File: src/rtl/crc_sequencer.sv
// crc_sequencer: buffers CRC_INPUT words in a FIFO and serializes them bit by bit
// into the CRC LFSR, tracking message start/finish/abort for CRC_STATUS.
module crc_sequencer #(
    parameter int WORD_SIZE  = 32,
    parameter int FIFO_DEPTH = 4
) (
    input  logic                          CLK,
    input  logic                          nRST,
    input  logic                          ctrl_start,
    input  logic                          ctrl_finish,
    input  logic                          ctrl_clear,
    input  logic                          cfg_msb_first,
    input  logic                          in_valid,
    input  logic [WORD_SIZE-1:0]          in_data,
    output logic                          crc_init,
    output logic                          crc_shift,
    output logic                          crc_bit,
    output logic                          busy,
    output logic                          done,
    output logic [$clog2(FIFO_DEPTH):0]   fifo_count,
    output logic                          fifo_full,
    output logic                          overflow
);
    localparam int AW = $clog2(FIFO_DEPTH);
    localparam int CW = $clog2(WORD_SIZE);

    typedef enum logic [2:0] {IDLE, INIT, LOAD, SHIFT, DONE} state_t;

    state_t               r_state;
    logic [WORD_SIZE-1:0] r_mem [FIFO_DEPTH];
    logic [AW-1:0]        r_wr_ptr, r_rd_ptr;
    logic [AW:0]          r_count;
    logic [WORD_SIZE-1:0] r_sreg;
    logic [CW-1:0]        r_cnt;
    logic                 r_msb_first, r_finish_pending, r_overflow;
    logic                 w_empty, w_pop, w_push, w_drop, w_start_ok, w_active;

    assign w_empty    = r_count == '0;
    assign w_pop      = r_state == LOAD && !w_empty && !ctrl_clear;
    // A full FIFO still accepts a push when LOAD frees the head slot this cycle.
    assign w_push     = in_valid && !ctrl_clear && (r_count != (AW+1)'(FIFO_DEPTH) || w_pop);
    assign w_drop     = in_valid && !ctrl_clear && !w_push;
    assign w_start_ok = ctrl_start && (r_state == IDLE || r_state == DONE);
    assign w_active   = r_state == INIT || r_state == LOAD || r_state == SHIFT;

    always_ff @(posedge CLK)
        if (w_push) r_mem[r_wr_ptr] <= in_data;

    always_ff @(posedge CLK or negedge nRST) begin
        if (!nRST) begin
            r_state          <= IDLE;
            r_wr_ptr         <= '0;
            r_rd_ptr         <= '0;
            r_count          <= '0;
            r_sreg           <= '0;
            r_cnt            <= '0;
            r_msb_first      <= 1'b0;
            r_finish_pending <= 1'b0;
            r_overflow       <= 1'b0;
        end else if (ctrl_clear) begin
            r_state          <= IDLE;
            r_wr_ptr         <= '0;
            r_rd_ptr         <= '0;
            r_count          <= '0;
            r_cnt            <= '0;
            r_finish_pending <= 1'b0;
            r_overflow       <= 1'b0;
        end else begin
            if (w_push) r_wr_ptr <= r_wr_ptr + AW'(1);
            if (w_pop) r_rd_ptr <= r_rd_ptr + AW'(1);
            r_count <= r_count + (AW+1)'(w_push) - (AW+1)'(w_pop);
            if (w_start_ok) begin
                r_msb_first      <= cfg_msb_first;
                r_overflow       <= 1'b0;
                r_finish_pending <= 1'b0;
            end
            if (w_drop) r_overflow <= 1'b1;
            if (ctrl_finish && w_active) r_finish_pending <= 1'b1;
            case (r_state)
                IDLE, DONE: if (w_start_ok) r_state <= INIT;
                INIT: r_state <= LOAD;
                LOAD:
                    if (!w_empty) begin
                        r_sreg  <= r_mem[r_rd_ptr];
                        r_cnt   <= '0;
                        r_state <= SHIFT;
                    end else if (r_finish_pending) begin
                        r_finish_pending <= 1'b0;
                        r_state          <= DONE;
                    end
                SHIFT: begin
                    r_sreg <= r_msb_first ? r_sreg << 1 : r_sreg >> 1;
                    r_cnt  <= r_cnt + CW'(1);
                    if (r_cnt == CW'(WORD_SIZE - 1)) r_state <= LOAD;
                end
                default: r_state <= IDLE;
            endcase
        end
    end

    assign busy       = w_active;
    assign done       = r_state == DONE;
    assign crc_init   = r_state == INIT;
    assign crc_shift  = r_state == SHIFT;
    assign crc_bit    = crc_shift && (r_msb_first ? r_sreg[WORD_SIZE-1] : r_sreg[0]);
    assign fifo_count = r_count;
    assign fifo_full  = r_count == (AW+1)'(FIFO_DEPTH);
    assign overflow   = r_overflow;
endmodule

File: config.mk
export PLATFORM = asap7
export DESIGN_NAME = crc_sequencer
export DESIGN_NICKNAME = d
export VERILOG_FILES = /design/src/rtl/crc_sequencer.sv
export SDC_FILE = /design/constraint.sdc
export NUM_CORES = 1
export LEC_CHECK = 0
export BUFFER_PORTS_ARGS = -buffer_cell BUFx2_ASAP7_75t_R
export CORE_MARGIN = 1.2
export CORE_UTILIZATION = 55
export CORNER = BC
export CTS_CLUSTER_SIZE = 24
export DETAILED_ROUTE_END_ITERATION = 7
export PLACE_DENSITY = 0.75
export SETUP_SLACK_MARGIN = 30.0
export SYNTH_ARGS = -nofsm -noshare
export SYNTH_HDL_FRONTEND = slang
export SYNTH_SLANG_ARGS = --single-unit
File: constraint.sdc
# times in ps, capacitances in fF
create_clock -name CLK -period 597 [get_ports CLK]
set_input_delay 59.7 -clock CLK [delete_from_list [all_inputs] [get_ports CLK]]
set_output_delay 59.7 -clock CLK [all_outputs]
set_load 5 [all_outputs]
==> summary.txt, run 1 <==
Global routing
  – GRT Overall Usage: 0.0829
  – First-pass GRT wire length: approximately 3500 um
  – Congestion Overflow GR: 0
  – Vias in the first global route: approximately 7,300
  – Largest net degree at the start of global routing: 66

Cells and area
  – Multi-input logic area: 61.8 um2
  – Share of cells above drive strength 1: 0.342
  – Fillers: approximately 1,300
  – Area grow syn2layout: 6.19%
  – FF+latch area: about 56 um2
  – Final Cell Area: 138 um2
  – Nets: between 1,000 and 1,500
  – ANT cells: 0

Critical path
  – Crit path capture type: primary output
  – Buf/Inv on CP: 3
  – CP startpoint kind: flip-flop
  – CP Cell Sequence: INVx2, OR3x2, INVx2, OA211x2, BUFx2
  – Critical Path Slowest Stage Cell: DFFASRHQNx1
  – Crit Path Max Fanout: 40
  – Crit-path max cell delay: 63 ps
  – CP Class: flip-flop to primary output
  – Family with the most delay on the worst path: buffers and inverters
  – WP data required: between 500 and 600 ps
  – Cell mode on critical path: INVx2
  – Crit path arrival time: ~340 ps

Floorplanning
  – Number of cell rows: 56
  – # IOs: 49
  – Die W: ~18 um
  – Die height: approximately 18 um
  – Initial core utilization: 0.562
  – Core ar.: 231 um2
  – Die Area: 316 um2

Yosys
  – Most used DFF post-synth: DFFHQNx1
  – Gate count of the mapped netlist: ~1,000
  – Synth cell types: 32
  – Sequential-to-total area share from yosys stat: 0.433
  – Post-Synthesis Cell Area: roughly 130 um2
  – Mean Syn Cell Area: around 0.13 um2
  – Asr flop ratio synth: 0.281
  – Ys Warns: 1
  – Yosys reg bits: approximately 180

Job
  – Max Cap Viol: 0

STA
  – Max-slew headroom: 0.264
  – Final hold violation count: 0
  – Final setup viols: 0
  – Fin crit period: between 300 and 400 ps
  – Fmax: between 2000 and 3000 MHz
  – Worst-Margin Slew: 235 ps
  – Fin. max-slew vios: 0
  – Hold slack final: between 8 and 9 ps
  – Final TNS setup: 0 ps
  – Final Skew: ~4.2 ps
  – Tcrit/Tclk final: 0.664
  – Unrepaired setup endpoints after global routing: no

Min path
  – Worst hold path type: input port to flip-flop

Clock tree
  – CTS tree: done
  – Clock sink count: between 150 and 200
  – Post-CTS setup buffers: 0
  – Num CTS Buffers: 17
  – Post-CTS Hold Fix Bufs: 0
  – H-tree depth: 4
  – Post-cts sizing count: 0
  – Clock Latency Late Sink: roughly 63 ps
  – CTS clk-pin slew, worst paths: 14 ps
  – Root Driver: BUFx4
  – Bufs on Longest Clock Path: 2

Route
  – First-pass DRT Iterations: 4
  – M2 WL: between 900 and 1000 um
  – WL final: between 2000 and 2500 um
  – Initial DRC count: 202
  – M3 wire length: about 1000 um
  – Via density: between 7 and 8
  – Drt wl/cell: around 1.9 um
  – Final ANT Viol Nets: 0
  – Via count: between 8,000 and 9,000
  – Remaining DRCs: 0
  – M4 WL post-DR: around 160 um
  – Max Used Layer: M5

Outcome
  – Run status: completed

Pwr
  – LEAKAGE: 79.9 nW
  – P per Cell Area: 15,600 nW/um2
  – Peak supply drop: roughly 3.6 mV

Placement
  – PortBufs: 48
  – GP Congestion: between 0.5 and 0.6
  – HPWL after detailed placement: 1380 um
  – Area after DPL: between 100 and 150 um2
## power breakdown
part	switching [mW]	internal (mW)	leakage, nW
clock network	0.178	0.226	5.04
registers	0.169	0.806	24.1
logic	0.313	0.458	50.7
total	0.660	1.49	79.9
## worst register-to-register path: cells and delay by family (launching register included)
family / cells / stage delay [ps]
AOI/OAI and AO/OA: 2 / 68
buffers and inverters: 2 / 80
DFF: 1 / 63
and+or+nand+nor: 2 / 81
## Yosys cell counts, types with 2 or more instances
library cell | n | area share
NAND3x1 | 4 | 0.0049
OA21x2 | 153 | 0.12
XNOR2x2 | 4 | 0.0049
OR5x1 | 2 | 0.0018
AND3x1 | 7 | 0.0047
OA211x2 | 98 | 0.088
AND2x2 | 7 | 0.0047
OR3x1 | 36 | 0.024
OR4x1 | 6 | 0.0047
AO32x1 | 2 | 0.0018
BUFx6f | 10 | 0.011
DFFHQNx1 | 128 | 0.29
BUFx2 | 42 | 0.024
AOI21x1 | 6 | 0.0054
AND4x1 | 4 | 0.0031
AO21x1 | 45 | 0.030
NOR2x1 | 43 | 0.029
BUFx4f | 4 | 0.0036
OR3x2 | 3 | 0.0024
BUFx3 | 21 | 0.014
INVx2 | 2 | 0.00090
INVx1 | 112 | 0.038
OAI21x1 | 6 | 0.0054
NOR2x2 | 2 | 0.0022
NAND2x1 | 195 | 0.13
DFFASRHQNx1 | 50 | 0.15
OR2x2 | 2 | 0.0013
## routing by layer
| layer | GRT usage | vias up |
|---|---|---|
| M6 | 0 | 0 |
| M4 | 0.0159 | 57 |
| M5 | 0.0228 | 0 |
| M1 | - | 3343 |
| M7 | 0 | - |
| M3 | 0.153 | 352 |
| M2 | 0.216 | 4621 |
## through the flow
| stage | power, mW | worst slack, ps | util | cells |
|---|---|---|---|---|
| detailed placement | 1.76 | 270 | 0.574 | 1136 |
| floorplan | 1.69 | 337 | - | 1048 |
| global route | 2.22 | 187 | 0.597 | 1168 |
| global placement | 1.75 | 271 | 0.574 | 1136 |
| CTS | 2.15 | 202 | 0.597 | 1168 |
| finish | 2.15 | 200 | 0.597 | 1168 |
## logic make-up after synthesis
family	share of synthesized area
flip-flops	0.433
XOR/XNOR	0.00617
AND/OR/NAND/NOR	0.216
other	0.000337
adder cells (fa/ha/maj)	0.00157
AO/OA/AOI/OAI	0.252
buffers and inverters	0.0911
## path summary, 6_finish.rpt
kind | start | end | slack [ps] | depth (start not counted)
min in group asynchronous | nRST | r_rd_ptr[1]$_DFFE_PN0P_ | 19 | 1
max in group asynchronous | nRST | r_cnt[2]$_DFFE_PN0P_ | 526 | 1
worst max-delay path | r_state[2]$_DFFE_PN0P_ | crc_bit | 200 | 5
worst max register to register | r_state[2]$_DFFE_PN0P_ | r_sreg[20]$_DFFE_PN0P_ | 299 | 6
worst min-delay path | cfg_msb_first | r_msb_first$_DFFE_PN0P_ | 9 | 2
worst min register to register | r_sreg[0]$_DFFE_PN0P_ | r_sreg[0]$_DFFE_PN0P_ | 39 | 1
## cell type report
type | count | share of cell area
Clock buffer | 24 | 0.0340
Clock inverter | 8 | 0.00570
Inverter | 114 | 0.0363
Multi-Input combinational cell | 629 | 0.448
Sequential cell | 178 | 0.408
Tap cell | 112 | 0.0237
Tie cell | 50 | 0.0158
Timing Repair Buffer | 53 | 0.0285
## cell usage in the layout (no fill, tap or decap), types with 3 or more instances in the layout
master,Yosys,final
AND2x2,7,7
BUFx2,42,49
BUFx10,0,16
DFFHQNx1,128,128
BUFx4f,4,3
AO21x1,45,42
AOI21x1,6,6
OR3x2,3,3
NAND2x1,195,195
DFFASRHQNx1,50,50
OR3x1,36,36
AND4x1,4,4
BUFx3,21,5
OA211x2,98,98
AO21x2,0,3
OA21x2,153,153
OAI21x1,6,6
INVx1,112,112
NAND3x1,4,4
INVx6,0,3
OR4x1,6,6
TIEHIx1,1,50
XNOR2x2,4,4
NOR2x1,43,43
AND3x1,7,7
## flip-flops by register name, summed over array words and instances (netlist names)
signal,flops
overflow,1
r_mem,128
r_cnt,5
r_rd_ptr,2
r_wr_ptr,2
r_sreg,32
fifo_count,3
r_state,3
r_finish_pending,1
r_msb_first,1
No activity file was read; power rests on OpenSTA's default activity.
==> run 2: changes to the inputs <==
PLACE_DENSITY = 0.78   (was 0.75)
clock period = 320 ps   (was 597 ps; I/O delays follow)
==> run 2 against run 1 <==
Net effect:
- utilization grew 3.1 points
- non-clock buffer count is 87 higher
- cell count up 7.3%
- register-to-register slack lost 250 ps
- first-iteration DRC count up 15%
- flip-flop and latch count did not move
- wire length increased by 2.7%
- critical path type unchanged
- largest power group unchanged
==> summary.txt, run 2 (synthesis results as in run 1) <==
Global routing
  – Largest net degree at the start of global routing: 63
  – Congestion Overflow GR: 0
  – Vias in the first global route: slightly below 8,000
  – First-pass GRT wire length: 3670 um
  – GRT Overall Usage: 0.0857

Route
  – WL final: between 2000 and 2500 um
  – Drt wl/cell: approximately 1.8 um
  – Via count: between 8,000 and 9,000
  – M4 WL post-DR: roughly 180 um
  – Remaining DRCs: 0
  – M3 wire length: 1090 um
  – M2 WL: between 900 and 1000 um
  – Via density: ~7.0
  – Final ANT Viol Nets: 0
  – First-pass DRT Iterations: 3
  – Initial DRC count: about 230

Cells and area
  – Largest reg by FF count: r_mem
  – ANT cells: 0
  – Share of cells above drive strength 1: 0.391
  – Final design utilization: 0.628
  – Nets: 1,170
  – Final Cell Area: about 150 um2
  – Regs by FF count: r_mem: 128 flops, r_sreg: 32 flops, r_cnt: 5 flops
  – Final non-filler cell total: 1,253
  – Area grow syn2layout: 11.7%
  – Most common cell after layout, fill and taps aside: NAND2x1
  – Commonest non-fill, non-tap cells in the layout: NAND2x1 (195), OA21x2 (153), DFFHQNx1 (128)
  – Max FFs per register: approximately 130

Pwr
  – LEAKAGE: approximately 86 nW
  – Reg power frac: 0.451
  – Peak supply drop: about 6.7 mV
  – Comb pwr share: 0.358
  – Clk network pwr share: 0.191
  – Switch Pwr: 1.23 mW
  – Internal: roughly 2.8 mW
  – Switching share of power: 0.304
  – P per Cell Area: 27,900 nW/um2

Outcome
  – Run status: completed

STA
  – Fmax: ~3600 MHz
  – Fin. max-slew vios: 0
  – Fin crit period: between 200 and 300 ps
  – Worst-Margin Slew: 178 ps
  – Final setup viols: 0
  – Final TNS setup: 0 ps
  – Unrepaired setup endpoints after global routing: no
  – Final Skew: between 4 and 5 ps
  – Tcrit/Tclk final: 0.871
  – Max-slew headroom: 0.444
  – Final hold violation count: 0
  – Hold slack final: ~0.52 ps

Floorplanning
  – Die height: around 18 um
  – # IOs: 49
  – Die Area: 316 um2
  – Initial core utilization: 0.562
  – Number of cell rows: 56
  – Die W: around 18 um
  – Core ar.: between 200 and 250 um2

Critical path
  – CP Class: flip-flop to primary output
  – CP Cell Sequence: OR3x4, INVx5, OA211x2, BUFx2
  – WP data required: 288 ps
  – Crit Path Max Fanout: 32
  – Critical Path Slowest Stage Cell: OR3x4
  – Crit path capture type: primary output
  – Reg2reg setup slack: 51 ps
  – Buf/Inv on CP: 2
  – Crit-path max cell delay: around 53 ps
  – CP startpoint kind: flip-flop
  – Family with the most delay on the worst path: simple AND/OR/NAND/NOR gates
  – Crit path arrival time: around 250 ps

Placement
  – PortBufs: 48
  – HPWL after detailed placement: 1420 um
  – GP Congestion: between 0.5 and 0.6
  – Cells after DPL: ~1,100
  – Area after DPL: 134 um2

Clock tree
  – H-tree depth: 4
  – Bufs on Longest Clock Path: 2
  – Root Driver: BUFx4
  – Num CTS Buffers: 17
  – CTS tree: done
  – CTS clk-pin slew, worst paths: about 14 ps
  – Clock Latency Late Sink: approximately 63 ps
  – Clock sink count: roughly 180

Min path
  – Worst hold path type: input port to asynchronous set/reset pin

Job
  – Max Cap Viol: 0
-- run 2: area by class of cell --
| cell class | instances | area, um2 |
|---|---|---|
| Fill cell | 1241 | 85.9 |
| Multi-Input combinational cell | 629 | 61.9 |
| Sequential cell | 178 | 56.3 |
| Timing Repair Buffer | 140 | 10.9 |
| Inverter | 114 | 5.06 |
| Clock buffer | 23 | 4.86 |
| Tap cell | 112 | 3.27 |
| Tie cell | 50 | 2.19 |
| Clock inverter | 7 | 0.744 |
-- run 2: path summary, 6_finish.rpt --
kind	from	to	cells after the start
min in group CLK	ctrl_start	r_state[2]$_DFFE_PN0P_	4
max in group asynchronous	nRST	r_sreg[7]$_DFFE_PN0P_	1
setup / recovery	r_state[1]$_DFFE_PN0P_	crc_bit	4
hold reg to reg	r_sreg[0]$_DFFE_PN0P_	r_sreg[0]$_DFFE_PN0P_	1
setup reg to reg	fifo_count[0]$_DFF_PN0_	fifo_count[2]$_DFF_PN0_	9
hold / removal	nRST	overflow$_DFFE_PN0P_	1
-- run 2: per-layer routing --
layer	part of all wire	GRT usage
M2	0.41	0.207
M3	0.49	0.171
M4	0.078	0.0169
M5	0.024	0.0229
M6	0	0
M7	0	0
-- run 2: power by group through the flow --
stage	Sequential, mW	Combinational (mW)	Clock, mW
after floorplan	1.81	1.34	0
after global placement	1.85	1.40	0
after detailed placement	1.85	1.42	0
after CTS	1.83	1.44	0.780
after global routing	1.85	1.52	0.805
final	1.83	1.45	0.774
-- run 2: metrics by stage --
step	power (mW)	setup WS (ps)
after floorplan	3.15	72.4
after CTS	4.05	33.0
after detailed placement	3.27	54.4
after global placement	3.25	57.1
final	4.05	41.3
after global routing	4.17	33.9
-- run 2: timing repair --
item                       in CTS  in global routing
resized for setup               4                  0
setup endpoints to repair       2                  1
cloned                          0                  0
hold buffers                   68                  3
setup buffers                   1                  3
hold endpoints to repair      131                  6
-- run 2: worst reg2reg max path: stages, from the launching register on --
cell	delay [ps]
DFFASRHQNx1	64
NAND3x1	29
AND4x1	34
AO221x1	33
NAND3x1	9
INVx1	10
FAx1	15
XNOR2x2	26
XNOR2x2	20
AND2x2	14
